$ cat src/rtl/demux_1to2_stream.sv
// rtl/demux_1to2_stream.sv - 1:2 stream demultiplexer with per-output FIFOs
module demux_1to2_stream #(
  parameter int WIDTH = 8,
  parameter int DEPTH = 2,
  parameter int CNT_W = 8
) (
  input  logic             clk,
  input  logic             rst_n,
  input  logic [WIDTH-1:0] in_data,
  input  logic             in_sel,
  input  logic             in_valid,
  output logic             in_ready,
  output logic [WIDTH-1:0] out0_data,
  output logic             out0_valid,
  input  logic             out0_ready,
  output logic [WIDTH-1:0] out1_data,
  output logic             out1_valid,
  input  logic             out1_ready,
  output logic [CNT_W-1:0] cnt0,
  output logic [CNT_W-1:0] cnt1
);

  localparam int PW = $clog2(DEPTH);
  localparam logic [PW:0] FULL_OCC = (PW+1)'(DEPTH);
  localparam logic [PW:0] OCC_ONE  = (PW+1)'(1);
  localparam logic [PW-1:0] PTR_ONE = PW'(1);

  logic [WIDTH-1:0] mem [2][DEPTH];
  logic [PW-1:0]    rd_ptr [2];
  logic [PW-1:0]    wr_ptr [2];
  logic [PW:0]      occ [2];
  logic [CNT_W-1:0] cnt [2];
  logic [WIDTH-1:0] head [2];
  logic [WIDTH-1:0] head_next [2];
  logic [1:0]       full;
  logic [1:0]       nonempty;
  logic [1:0]       push;
  logic [1:0]       pop;

  always_comb begin
    for (int i = 0; i < 2; i++) begin
      full[i]     = (occ[i] == FULL_OCC);
      nonempty[i] = (occ[i] != '0);
    end
    in_ready = in_sel ? !full[1] : !full[0];
    push[0]  = in_valid && in_ready && !in_sel;
    push[1]  = in_valid && in_ready && in_sel;
    pop[0]   = nonempty[0] && out0_ready;
    pop[1]   = nonempty[1] && out1_ready;
    // The head register tracks the oldest word; it keeps the last popped word once empty.
    for (int i = 0; i < 2; i++) begin
      head_next[i] = head[i];
      if (pop[i]) begin
        if (occ[i] > OCC_ONE)
          head_next[i] = mem[i][rd_ptr[i] + PTR_ONE];
        else if (push[i])
          head_next[i] = in_data;
      end else if (!nonempty[i] && push[i]) begin
        head_next[i] = in_data;
      end
    end
  end

  always_ff @(posedge clk or negedge rst_n) begin
    if (!rst_n) begin
      for (int i = 0; i < 2; i++) begin
        rd_ptr[i] <= '0;
        wr_ptr[i] <= '0;
        occ[i]    <= '0;
        cnt[i]    <= '0;
        head[i]   <= '0;
      end
    end else begin
      for (int i = 0; i < 2; i++) begin
        if (push[i]) begin
          wr_ptr[i] <= wr_ptr[i] + PTR_ONE;
          cnt[i]    <= cnt[i] + CNT_W'(1);
        end
        if (pop[i])
          rd_ptr[i] <= rd_ptr[i] + PTR_ONE;
        if (push[i] && !pop[i])
          occ[i] <= occ[i] + OCC_ONE;
        else if (pop[i] && !push[i])
          occ[i] <= occ[i] - OCC_ONE;
        head[i] <= head_next[i];
      end
    end
  end

  always_ff @(posedge clk) begin
    for (int i = 0; i < 2; i++) begin
      if (push[i])
        mem[i][wr_ptr[i]] <= in_data;
    end
  end

  assign out0_data  = head[0];
  assign out1_data  = head[1];
  assign out0_valid = nonempty[0];
  assign out1_valid = nonempty[1];
  assign cnt0       = cnt[0];
  assign cnt1       = cnt[1];

endmodule
$ cat config.mk
export PLATFORM = asap7
export DESIGN_NAME = demux_1to2_stream
export DESIGN_NICKNAME = d
export VERILOG_FILES = /design/src/rtl/demux_1to2_stream.sv
export SDC_FILE = /design/constraint.sdc
export NUM_CORES = 1
export LEC_CHECK = 0
export BUFFER_PORTS_ARGS = -buffer_cell BUFx2_ASAP7_75t_R
export CAP_MARGIN = 10
export CORE_ASPECT_RATIO = 1.1
export CORE_MARGIN = 2
export CORE_UTILIZATION = 35
export CORNER = BC
export CTS_BUF_LIST = BUFx4_ASAP7_75t_R BUFx8_ASAP7_75t_R BUFx16f_ASAP7_75t_R
export CTS_CLUSTER_DIAMETER = 40
export DETAILED_ROUTE_END_ITERATION = 8
export PLACE_DENSITY = 0.62
export RECOVER_POWER = 100
export SYNTH_ARGS = -nofsm -noshare
export SYNTH_HDL_FRONTEND = slang
export SYNTH_SLANG_ARGS = --single-unit
$ cat constraint.sdc
# times in ps, capacitances in fF
create_clock -name clk -period 310 [get_ports clk]
set_input_delay 15.5 -clock clk [delete_from_list [all_inputs] [get_ports clk]]
set_output_delay 15.5 -clock clk [all_outputs]
set_load 5 [all_outputs]
# Yosys cells after proc, flatten, opt, wreduce, memory -nomap -nowiden

Memories as Yosys holds them, arrays and structs flattened.
Index checks and enable logic that the tools add are counted.

Add/subtract/negate cells: 10
$lt $le $gt $ge: 8
Equality and inequality tests: 4
Mux-type cells: 30
Bitwise logic cells: 4
Reductions and logical operators: 31

Operator list:

| operator            | number |
|---|---|
| $mux 8              | 16 |
| $mux 16             | 4 |
| $add 8x1->8 const B | 2 |
| $demux 8 s1         | 2 |
| $reduce_or 16->1    | 1 |
| $logic_and 1x1->1   | 13 |
| $reduce_bool 2->1   | 6 |
| $logic_not 1->1     | 9 |
| $ge 2x2->1 const B  | 4 |
| $mux 2              | 4 |
| $not 1->2           | 4 |
| $ne 3x2->1 const B  | 2 |
| $add 1x1->1 const B | 4 |
| $add 2x1->2 const B | 2 |
| $eq 2x2->1 const B  | 2 |
| $gt 2x1->1 const B  | 2 |
| $lt 2x1->1 const B  | 2 |
| $mux 1              | 4 |
| $reduce_and 2->1    | 2 |
| $sub 2x1->2 const B | 2 |

Register bits: 40
Memory bits (writable): 32
Input port bits: 14
Output and inout port bits: 35
Logic and storage cells: 98
Memories kept: 1

Memory list:

| memory | words | width | read ports | clocked after Yosys merged registers in | write ports | line | RTL |
|---|---|---|---|---|---|---|---|
| mem    | 2     | 16    | 2          | 0                                       | 1           | 28   | `logic [WIDTH-1:0] mem [2][DEPTH];` |

# Depth between registers and ports, before layout

Gate-level depths: netlist of the first run.

Depth in word-level cells: 9
Depth in mapped cells: 7
Depth with buffers taken out: 4

# Least setup slack after synthesis of the first run

No wires, ideal clock.

Path type: register to register
From: register occ[1] in the netlist's numbering
To: register head, in the netlist out1_data[0]
Setup time: 14.6 ps
Arrival: 151.9 ps
Data required time: 295.4 ps
Path slack: 143.5 ps
Cell stages (with the launch flop): 6
Buffers on the path: 2
Period minus slack after synthesis: 166.5 ps
Path through: DFFASRHQNx1 -> NAND2x2 -> AO22x1 -> BUFx6f -> BUFx6f -> OA21x2

Elaborated cells on any way between the ends: 15
Those cells by class: order compare (1); eq/ne (2); mux (3); reduce/logical (9)

RTL lines:

| item                              | line | RTL |
|---|---|---|
| from (decl)                       | 31   | `logic [PW:0] occ [2];` |
| from (signal, indexed assignment) | 82   | `occ[i] <= occ[i] + OCC_ONE;` |
| from (signal, indexed assignment) | 84   | `occ[i] <= occ[i] - OCC_ONE;` |
| $reduce_bool 2->1 (*)             | 43   | `nonempty[i] = (occ[i] != '0);` |
| via out1_valid                    | 17   | `output logic out1_valid,` |
| $logic_not 1->1                   | 58   | `end else if (!nonempty[i] && push[i]) begin` |
| $logic_and 1x1->1                 | 58   |  |
| $reduce_bool 2->1 (no line)       | --   |  |
| $reduce_and 2->1 (no line)        | --   |  |
| to (signal, indexed assignment)   | 85   | `head[i] <= head_next[i];` |
| to (decl)                         | 33   | `logic [WIDTH-1:0] head [2];` |

Mark *: on every way through the listed nets, which the timed path passes. The rest lies on a longest branch.
A chain may end at the register's enable or synchronous reset.

# Final worst setup path of the first run

From: register occ[3] in the netlist's numbering
To: output in_ready

Word-level cells in the longest chain between the ends: 3

Ends and longest elaborated chain:

| item            | line | RTL |
|---|---|---|
| $eq 2x2->1      | 42   | `full[i] = (occ[i] == FULL_OCC);` |
| $logic_not 1->1 | 45   | `in_ready = in_sel ? !full[1] : !full[0];` |
| $mux 1          | 45   |  |
| to (decl)       | 12   | `output logic in_ready,` |

No other way between the ends.

==> results of run 1 <==
-- cell usage in the layout (no fill, tap or decap), drive strengths merged --
master	instances
AND2	7
AND3	3
AO21	55
AO211	3
AO22	1
AO32	1
AOI21	8
BUF	74
DFFASRHQN	40
DFFHQN	32
INV	58
NAND2	31
NOR2	17
OA21	57
OA211	1
OAI21	2
OR2	1
OR3	13
OR4	10
OR5	3
TIEHI	40
XNOR2	20
-- worst max-delay path by stage --
stage | slack [ps] | end | cells after the start
finish | 85 | in_ready | 4
global route | 77 | in_ready | 4
CTS | 97 | in_ready | 4
detailed placement | 103 | out1_data[5]$_DFFE_PN0P_ | 3
global placement | 108 | out1_data[5]$_DFFE_PN0P_ | 3
floorplan | 143 | out1_data[0]$_DFFE_PN0P_ | 5
-- cell families after synthesis --
family,synth area share (%)
AO/OA/AOI/OAI,24.2
XOR/XNOR,6.15
buffers and inverters,8.73
flip-flops,46.1
other,0.0824
AND/OR/NAND/NOR,14.7
-- routing by layer --
metal  share of wire, %  vias to the layer above  wire length (µm)  global-route usage, %
M1                    -                     1386                 -                      -
M3                   48                      159               483                   9.20
M7                    0                        -                 0                      0
M6                    0                        0                 0                      0
M4                  7.4                       36                74                   1.40
M2                   40                     1952               406                   10.4
M5                  3.8                        0                38                   1.82
-- registers in the layout, indices dropped and copies added, names as in the netlist --
name	cells
cnt0	8
cnt1	8
mem	32
occ	4
out0_data	8
out1_data	8
rd_ptr	2
wr_ptr	2
-- report_power, final --
| group | internal [mW] | switching (mW) | total [mW] |
|---|---|---|---|
| clock network | 0.122 | 0.116 | 0.238 |
| logic | 0.391 | 0.371 | 0.762 |
| registers | 0.608 | 0.180 | 0.788 |
-- worst max-delay path, delay by kind of cell (launching register included) --
kind                   cells  cell delay (ps)
buffers and inverters      2               51
AOI/OAI and AO/OA          1               19
and+or+nand+nor            1               22
DFF                        1               69
-- layout make-up --
| class | count | area [µm²] |
|---|---|---|
| repair buffers | 59 | 4.30 |
| fillers | 786 | 86.7 |
| clock inverters | 1 | 0.0583 |
| flip-flops and latches | 72 | 24.5 |
| multi-input cells | 233 | 23.9 |
| well taps | 94 | 2.74 |
| clock buffers | 15 | 1.60 |
| inverters | 57 | 2.49 |
| tie cells | 40 | 1.75 |
-- per-stage QoR --
stage / power, mW / utilization (%) / hold slack (ps) / area (µm²) / setup slack, ps
6_report: 1.79 / 41.4 / 0.923 / 61.4 / 85.3
4_1_cts: 1.80 / 41.4 / 0.737 / 61.3 / 97.4
3_3_place_gp: 1.56 / 39.8 / 39.3 / 58.9 / 108
3_5_place_dp: 1.57 / 39.8 / 39.9 / 58.9 / 103
2_1_floorplan: 1.45 / - / -1.40 / 54.8 / 143
5_1_grt: 1.85 / 41.4 / 0.0330 / 61.4 / 77.3
==> results.txt, run 1 <==
IR analysis of the VDD net gives a maximum drop of between 0.004 and 0.005 V. In this run the critical register-to-register path is captured at cnt1[4]$_DFFE_PN0P_. In the final design database the tool counted just under 500 nets.

Excluding fillers, the count of instances in the completed layout stands at roughly 570. Entering global routing, the biggest net connects slightly above 40 pins. The detailed-placement wirelength estimate is between 700 and 800 µm. The worst setup skew after layout is between 2 and 3 ps. Compared with the post-synthesis result, the final layout area differs by 15.6%. The count of maximum capacitance violations is 0.

The post-CTS repair timing setup buffer count came out at 0. The CTS tree is done. Among all flip-flop cells after synthesis, the most frequent one is DFFASRHQNx1_ASAP7_75t_R.

Setup repair after global routing left no endpoint under its margin. The clock buffer count from CTS is 9. In this run, synthesis produced a sequential element count of 72.

The critical path starts at occ[3]$_DFFE_PN0P_. The required time of the critical path is 295 ps. For this run, asynchronously set or reset flops after synthesis account for 55.6%. The clock net in this run drives a total of a little over 70 sinks. The number of placed I/O pins came out at 49. In this run the standard cell core region covers 148 µm². The average via count per standard cell is 6.19. The number of cells produced by synthesis is a little under 400.

The startpoint identified for the worst register-to-register timing path is occ[1]$_DFFE_PN0P_. The overall routing resource usage came out at between 4 and 5%. The number of pins with negative max-slew slack in the final report came to 0.

The clock slew at the register clock pins of the worst setup and hold paths is about 17 ps. STA classifies the critical path startpoint as a flop. The worst hold path belongs to the class in2reg. The detailed-router iteration count before antenna repair came out at 2. The diode insertion count for antenna repair is 0. The aggregate negative setup slack is 0 ps.

The register-to-register setup slack is 90 ps. The slowest stage of the critical path belongs to the cell DFFASRHQNx1_ASAP7_75t_R. The data arrival time at the worst-slack endpoint is around 210 ps.

The number of cells on the worst reg-to-reg path came out at 4. The shortest clock period the worst path allows after layout came out at between 200 and 250 ps. The wire length per cell after detailed routing came out at 1.76 µm. The highest fanout seen on the critical path is 12. The maximum single-stage delay on the critical path is 69 ps. The ratio of total power to cell area is 29100 nW/µm². The flow ran to the end, and the final reports show no timing, DRC or antenna violations. The leakage power figure is between 30 and 40 nW.

The count of instances resized after the clock tree is built is 0. The yosys synthesis warning count is 1. Each instance of the synthesized netlist takes up on average 0.137 µm². The worst hold path endpoint is mem[0][9]$_DFFE_PP_.

The initial standard-cell utilization of the core is 35.9%. The share of the clock period used by the worst path after layout is 72.5%. The count of vias placed by the detailed router is 3533. The antenna violation net count after detailed routing came out at 0. Cells with a size suffix above 1 make up between 30% and 40% of the layout. The final number of hold-violating endpoints was 0. The library cell with the highest instance count after synthesis is OA21x2_ASAP7_75t_R. The number of port buffers came out at 48. From bottom edge to top edge, the die measures roughly 17 µm. At the pin with the least slew margin, the transition time is between 100 and 150 ps. Traced cell by cell, the critical path runs through INVx1 > NAND2x1 > OA21x2 > BUFx2. The final estimated routing congestion in global placement is around 0.53. The die covers roughly 270 µm². The cell count after placement came out at about 540. The total number of H-tree levels is 3. The violation count after the first detailed-route iteration came out at 46. The area share of the largest cell type after synthesis is ~29%.

The via count of the first global-routing pass is 3302. STA classifies the critical path endpoint as an output pin. The mapped cell area is 53.1 µm².

The routed design has 1.00 mm of wire. By count the netlist is led by OA21x2_ASAP7_75t_R, AO21x1_ASAP7_75t_R, INVx1_ASAP7_75t_R. The first global-routing pass estimated about 1.6 mm of wire. Yosys attributes the largest share of cell area to DFFASRHQNx1_ASAP7_75t_R, DFFHQNx1_ASAP7_75t_R, OA21x2_ASAP7_75t_R. The residual overflow from global routing came out at 0. The final count of negative-setup-slack endpoints is 0. Measured against its own limit, the worst slew margin works out to 57.5%.

In this run, post-CTS hold repair placed 10 buffers. The cell sitting at the root of the clock tree is a BUFx4_ASAP7_75t_R. The startpoint identified for the worst hold timing path is in_data[1]. The worst hold path was traced through 3 stages. The clock insertion delay at the later pin of the skew report is 46 ps. The fraction of the yosys area taken by sequential cells came out at 46.1%. The width of the chip came out at 15.7 µm. The DRC violation count after routing is 0. The distinct cell type count after synthesis came out at 29. The maximum buffer depth of the clock tree came out at 2.

The peak clock frequency supported by timing is ~4500 MHz. The total number of placement rows came out at 47. The path type of the worst setup path is reg2out.

The largest total area in the synthesized netlist belongs to DFFASRHQNx1_ASAP7_75t_R.
No activity file was read; power rests on OpenSTA's default activity.
==> run 2: changes to the inputs <==
==> constraint.sdc (replaced) <==
# times in ps, capacitances in fF
create_clock -name clk -period 220 [get_ports clk]
set_input_delay 11 -clock clk [delete_from_list [all_inputs] [get_ports clk]]
set_output_delay 11 -clock clk [all_outputs]
set_load 5 [all_outputs]
==> run 2 against run 1 <==
  * Routed wire length is 4.2% higher
  * Core utilization is 0.94 points higher
  * Critical path type unchanged
  * Combinational power is 52% higher
  * First-iteration DRC count is 83% higher
  * Highest routed layer unchanged
  * Clock skew is 0.44 ps higher
  * Largest cell class unchanged
  * Global-route usage is 0.23 points higher
  * Largest power group is now combinational logic
  * Critical path depth stayed put
==> results.txt, run 2 (synthesis gave the netlist of run 1 again) <==
The required time of the critical path is 209 ps (-85 ps). The worst setup skew after layout came to 3.26 ps (+0.438 ps). The clock insertion delay at the later pin of the skew report is 48 ps (+2 ps).

The total number of H-tree levels came out at 3 (unchanged). The maximum buffer depth of the clock tree came out at 2 (unchanged). The worst register-to-register path begins at occ[1]$_DFFE_PN0P_.

The number of sinks driven by the clock tree is 72 (unchanged). The detailed-placement wirelength estimate came out at 741 µm (about the same). The overall routing resource usage is 4.92% (+0.23 points). The data arrival time at the worst-slack endpoint was 185 ps (-24 ps). The share of the clock period used by the worst path after layout is approximately nine tenths. The flow ran to the end, and the final reports show no timing, DRC or antenna violations.

The total number of nets in the final design is 504 (+3.7%). TritonCTS built the clock tree. The startpoint class of the critical path is a flop. The final number of hold-violating endpoints is 0 (unchanged).

The worst hold path depth is 5 (+2). The ratio of total power to cell area is 40500 nW/µm² (+39%). The total number of placement rows came out at 47 (unchanged). The count of maximum capacitance violations came out at 0 (unchanged). The antenna violation net count after detailed routing is 0 (unchanged). The largest net degree at the start of global routing is 39 (-4.9%). The peak clock frequency supported by timing came out at roughly 5100 MHz. The final estimated routing congestion in global placement came out at 0.534 (+0.19%). The die height came out at 16.9 µm (unchanged). The register-to-register setup slack came to 27 ps (-63 ps). The actual slew at the worst max-slew pin came out at 127 ps (-9.17 ps). The startpoint identified for the worst hold timing path is in_valid.

The highest fanout seen on the critical path came out at 7 (-5). The clock slew at the register clock pins of the worst setup and hold paths came out at 18 ps (about the same). The diode insertion count for antenna repair was 0 (unchanged). The library cell used most frequently in the layout, excluding fill and tap cells, is BUFx2_ASAP7_75t_R. The initial standard-cell utilization of the core came to 35.9% (unchanged). The placeable core region came out at 148 µm² (unchanged). The capturing point of the worst reg2reg path is cnt1[4]$_DFFE_PN0P_.

The post-CTS repair timing setup buffer count came out at 0 (unchanged). The violation count after the first detailed-route iteration is 84 (+83%). The overall die area is 266 µm² (unchanged). The count of vias placed by the detailed router is 3591 (+1.6%).

The number of port buffers is 48 (unchanged). The via count of the first global-routing pass is 3308 (+0.18%). The aggregate negative setup slack is 0 ps (unchanged). The detailed-router iteration count before antenna repair is 2 (unchanged). The number of cells on the worst reg-to-reg path is 4 (unchanged). The wire length of the first global-routing pass came to 1.67 mm (+3.3%). Clock tree synthesis selected as its root buffer the cell BUFx4_ASAP7_75t_R. The flip-flop count of the largest register after layout came to 32 (unchanged). The peak ir drop on the vdd network is 0.00609 V (+47%). The average via count per standard cell came out at 6.10 (-1.5%). The post-route cell area is 62.7 µm² (+2.3%). The worst hold path endpoint is occ[3]$_DFFE_PN0P_. The total power consumption of the routed design came out at 2.54 mW (+42%).

Setup repair after global routing left no endpoint under its margin. The final hold slack is 4.66 ps (+3.74 ps). The number of pins with negative max-slew slack in the final report is 0 (unchanged). The number of placed I/O pins is 49 (unchanged).

The worst setup path is captured at an output pin. The wire length per cell after detailed routing came to 1.77 µm (+1.0%). The total wirelength of the detailed-routed design came out at 1.05 mm (+4.2%). The DRC violation count after routing came out at 0 (unchanged). From synthesis to final layout, the design area changed by 18.2%. In the layout the commonest cells are BUFx2_ASAP7_75t_R, OA21x2_ASAP7_75t_R, INVx1_ASAP7_75t_R, AO21x1_ASAP7_75t_R. The clock buffer count from CTS was 9 (unchanged). The width of the chip came out at 15.7 µm (unchanged). The leakage power figure came out at 31.2 nW (+3.4%). The path class of the tightest hold or removal check is in2reg. The shortest clock period the worst path allows after layout came out at ~200 ps. The path type of the worst setup path is reg2out. The layout cell share with drive strength beyond 1 came out at 36.6% (+2.6 points). The placement-stage cell area is 59.4 µm² (+0.74%). The final count of negative-setup-slack endpoints is 0 (unchanged). The relative max-transition margin was 60.4% (+2.9 points).

The residual overflow from global routing is 0 (unchanged). The count of instances resized after the clock tree is built came out at 0 (unchanged).
-- run 2: cell types whose count changed in the layout (fill, tap and decap cells not counted), moves of 3 or more --
cell | previous run | this run
BUFx2_ASAP7_75t_R | 59 | 74
BUFx3_ASAP7_75t_R | 0 | 3
BUFx4_ASAP7_75t_R | 14 | 9
INVx3_ASAP7_75t_R | 0 | 6
-- run 2: power by group --
| part | leakage, nW | switching [mW] | internal, mW |
|---|---|---|---|
| combinational | 20.5 | 0.597 | 0.564 |
| clock | 1.30 | 0.188 | 0.152 |
| sequential | 9.43 | 0.185 | 0.856 |
| total | 31.2 | 0.970 | 1.57 |
-- run 2: final cells by class --
| type | instances | area [µm²] |
|---|---|---|
| fillers | 757 | 85.3 |
| flip-flops and latches | 72 | 24.5 |
| multi-input cells | 233 | 23.9 |
| repair buffers | 77 | 5.66 |
| well taps | 94 | 2.74 |
| inverters | 57 | 2.51 |
| tie cells | 40 | 1.75 |
| clock buffers | 10 | 1.24 |
| clock inverters | 6 | 0.437 |
-- run 2: repair_timing --
action	in CTS	in global routing
hold endpoints to repair	75	0
hold buffers	24	0
endpoints found under the setup margin	0	0
-- run 2: worst max-delay path, cell delays in order (launching register included) --
cell and delay, ps:
DFFASRHQNx1_ASAP7_75t_R 64, INVx1_ASAP7_75t_R 17, OR3x1_ASAP7_75t_R 24, OA21x2_ASAP7_75t_R 14, BUFx2_ASAP7_75t_R 19
-- run 2: per-stage QoR --
stage	std cells	setup WS [ps]	util [%]
after floorplan	426	53.5	-
after global placement	549	39.2	40.1
after detailed placement	549	37.6	40.1
after CTS	589	22.7	42.4
after global routing	589	14.6	42.4
final	589	23.7	42.4
-- run 2: worst max path at each step --
stage	to	from	slack, ps	cells past startpoint
floorplan	out1_data[0]$_DFFE_PN0P_	occ[1]$_DFFE_PN0P_	53	5
global placement	out1_data[5]$_DFFE_PN0P_	occ[1]$_DFFE_PN0P_	39	3
detailed placement	out1_data[0]$_DFFE_PN0P_	occ[1]$_DFFE_PN0P_	38	3
CTS	in_ready	occ[0]$_DFFE_PN0P_	23	4
global route	in_ready	occ[0]$_DFFE_PN0P_	15	4
finish	in_ready	occ[0]$_DFFE_PN0P_	24	4
-- run 2: metal layers --
metal / wire length, µm / vias up / GRT usage (%)
M4: 61 / 36 / 1.54
M5: 36 / 0 / 1.67
M2: 415 / 2008 / 10.3
M6: 0 / 0 / 0
M7: 0 / - / 0
M3: 532 / 123 / 10.3
M1: - / 1424 / -
==> run 3: changes to the inputs <==
==> constraint.sdc (replaced) <==
# times in ps, capacitances in fF
create_clock -name clk -period 220 [get_ports clk]
set_input_delay 0 -clock clk [delete_from_list [all_inputs] [get_ports clk]]
set_output_delay 0 -clock clk [all_outputs]
set_load 5 [all_outputs]
==> run 3 against run 2 <==
  * The flow now finishes with violations (negative hold slack)
  * Register-to-register slack about the same
  * Routed wire length up 1.8%
  * Cell area up 1.8%
  * Critical path depth unchanged
  * Clock power down 6.2%
  * Setup slack better by 4.2 ps
  * Worst hold slack worse by 8.4 ps
  * First-iteration DRC count down 12%
  * Core utilization up 0.76 points
  * Non-clock buffer count up 17
  * Largest power group unchanged
  * Highest routed layer unchanged
==> results.txt, run 3 (synthesis gave the netlist of run 1 again) <==
The maximum buffer depth of the clock tree is 2 (unchanged). The fill cell instance count of the final layout was 796 (+5.2%). The logic gate share of total power came out at 46.7% (+1.0 points).

The clock insertion delay at the later pin of the skew report came out at 46 ps (-2 ps). The kind of end point of the critical path is a flop. The wire length per cell after detailed routing came out at 1.76 µm (-1.0%). The area occupied by multi-input gates is 23.9 µm² (unchanged). The area growth from synthesis to layout is 20.3%. The detailed-router iteration count before antenna repair came out at 3 (+1).

The die height came out at 16.9 µm (unchanged). The initial standard-cell utilization of the core came to 35.9% (unchanged). The count of maximum capacitance violations was 0 (unchanged). The checks that failed: negative hold slack. The highest fanout seen on the critical path came out at 10 (+3).

The final estimated routing congestion in global placement was 0.534 (-0.15%). The placement-stage worst setup slack came to 37.8 ps (+0.234 ps). The residual overflow from global routing came out at 0 (unchanged).

The area taken by flip-flops and latches came out at 24.5 µm² (unchanged). The required time of the critical path came to 252 ps (+43 ps). The final hold slack is -3.75 ps (-8.41 ps).

The wire length of the first global-routing pass is 1.74 mm (+3.9%). The diode insertion count for antenna repair is 0 (unchanged). The relative max-transition margin came out at 54.5% (-5.8 points). The DRC violation count after routing came out at 0 (unchanged). The number of placed I/O pins is 49 (unchanged).

The run finished, with violations left. The flip-flop count of the largest register after layout is 32 (unchanged). Setup repair after global routing left no endpoint under its margin. The total number of H-tree levels is 3 (unchanged). The detailed-placement wirelength estimate is 747 µm (+0.82%).

The share of the clock period used by the worst path after layout is 87.3% (-1.9 points). STA classifies the critical path startpoint as a flop. The largest net degree at the start of global routing came out at 41 (+5.1%).

The via count of the first global-routing pass was 3482 (+5.3%). The number of port buffers came out at 48 (unchanged). The cell at the slowest stage of the critical path is DFFASRHQNx1_ASAP7_75t_R. The shortest clock period the worst path allows after layout is 192 ps (-4.19 ps). The smallest setup slack after layout is 27.8 ps (+4.19 ps). The core utilization of the finished layout came out at 43.1% (+0.76 points). The width of the chip is 15.7 µm (unchanged). The overall routing resource usage was 5.02% (+0.11 points). The library cell used most frequently in the layout, excluding fill and tap cells, is BUFx2_ASAP7_75t_R. The post-route non-filler standard cell count came to 606 (+2.9%). The proportion of power drawn by flip-flops and latches is 40.8% (about the same).

The clock slew at the register clock pins of the worst setup and hold paths came out at 17 ps (about the same). The cell-internal power came out at 1.59 mW (+1.1%). The peak clock frequency supported by timing is 5200 MHz (+2.2%). The post-CTS repair timing setup buffer count came to 0 (unchanged). The total number of nets in the final design came to 521 (+3.4%).

The aggregate negative setup slack is 0 ps (unchanged). The critical path in this run is classified as reg2reg. The final count of negative-setup-slack endpoints is 0 (unchanged).

The number of pins with negative max-slew slack in the final report is 0 (unchanged). The layout cell share with drive strength beyond 1 is 38.7% (+2.1 points). The actual slew at the worst max-slew pin came out at 145 ps (+18.6 ps). The number of sinks driven by the clock tree is 72 (unchanged).

The signal on the critical path passes through INVx1 > AO21x1 > OR5x1 > XNOR2x1. The worst setup skew after layout came to 2.77 ps (-0.493 ps). The CTS tree is done. The switching share of power came out at 37.7% (-0.46 points). The placement-stage cell area is 59.4 µm² (unchanged).

The placeable core region came out at 148 µm² (unchanged). The total number of placement rows is 47 (unchanged). The clock network fraction of design power is 12.5% (-0.9 points). The ratio of total power to cell area is 39900 nW/µm² (-1.4%). The data arrival time at the worst-slack endpoint is 224 ps (+39 ps). The maximum single-stage delay on the critical path came out at 59 ps (-4 ps). The average via count per standard cell is 5.99 (-1.7%). The antenna violation net count after detailed routing is 0 (unchanged). The net switching power is 0.961 mW (-0.87%).

The total wirelength of the detailed-routed design was 1.06 mm (+1.8%). The cell count after placement is 549 (unchanged). The clock buffer count from CTS came out at 9 (unchanged). The count of vias placed by the detailed router came to 3631 (+1.1%). The post-route cell area was 63.9 µm² (+1.8%). The path class of the tightest hold or removal check is in2async. The peak ir drop on the vdd network came out at 0.00596 V (-2.2%).

The root cell of the clock tree is BUFx4_ASAP7_75t_R. The number of cells on the worst reg-to-reg path is 4 (unchanged). The leakage power figure is 31.8 nW (+2.1%).

The violation count after the first detailed-route iteration came to 74 (-12%). The overall die area came to 266 µm² (unchanged). In the layout the commonest cells are BUFx2_ASAP7_75t_R, OA21x2_ASAP7_75t_R, INVx1_ASAP7_75t_R, AO21x1_ASAP7_75t_R. The final number of hold-violating endpoints is 2 (+2).
## run 3: power by group through the flow
| stage | logic (mW) | clock network [mW] | registers (mW) |
|---|---|---|---|
| 2_1_floorplan | 1.04 | 0 | 1.00 |
| 3_5_place_dp | 1.16 | 0 | 1.06 |
| 3_3_place_gp | 1.15 | 0 | 1.06 |
| 4_1_cts | 1.20 | 0.325 | 1.04 |
| 5_1_grt | 1.25 | 0.340 | 1.06 |
| 6_report | 1.19 | 0.319 | 1.04 |
## run 3: repair_timing
item                                   in CTS  in global routing
hold buffers                               41                  0
setup endpoints to repair                   0                  0
gates resized for setup                     0                  0
endpoints found under the hold margin      91                  0
## run 3: worst paths after layout
path,slack [ps],startpoint,end
max,28,occ[1]$_DFFE_PN0P_,cnt1[7]$_DFFE_PN0P_
min,-4,rst_n,cnt1[3]$_DFFE_PN0P_
max reg2reg,28,occ[1]$_DFFE_PN0P_,cnt1[7]$_DFFE_PN0P_
min reg2reg,43,cnt1[7]$_DFFE_PN0P_,cnt1[7]$_DFFE_PN0P_
max in group asynchronous,188,rst_n,out0_data[4]$_DFFE_PN0P_
min in group clk,6,in_valid,occ[3]$_DFFE_PN0P_
## run 3: metrics by stage
step                hold slack (ps)  total power, mW
floorplan                     -16.9             2.04
global placement               24.2             2.21
detailed placement             24.5             2.22
CTS                           0.327             2.57
global route                   3.50             2.65
finish                        -3.75             2.55
## run 3: worst max-delay path: cells and delay by family, from the launching register on
family | cells | cell delay, ps
buffers and inverters | 1 | 26
and+or+nand+nor | 1 | 41
DFF | 1 | 59
xor gates and xnor gates | 1 | 10
AOI/OAI and AO/OA | 1 | 41
## run 3: per-layer routing
metal | wire length (µm) | vias up | GRT usage, % | share of wire (%)
M1 | - | 1458 | - | -
M2 | 426 | 2013 | 10.9 | 40
M3 | 544 | 124 | 10.5 | 51
M4 | 52 | 36 | 0.980 | 4.9
M5 | 40 | 0 | 2.04 | 3.8
M6 | 0 | 0 | 0 | 0
M7 | 0 | - | 0 | 0
## run 3: layout make-up
type / instances / area share [%]
Tie cell: 40 / 2.74
Timing Repair Buffer: 94 / 10.8
Clock buffer: 12 / 2.03
Multi-Input combinational cell: 233 / 37.4
Inverter: 57 / 3.93
Clock inverter: 4 / 0.411
Tap cell: 94 / 4.29
Sequential cell: 72 / 38.4
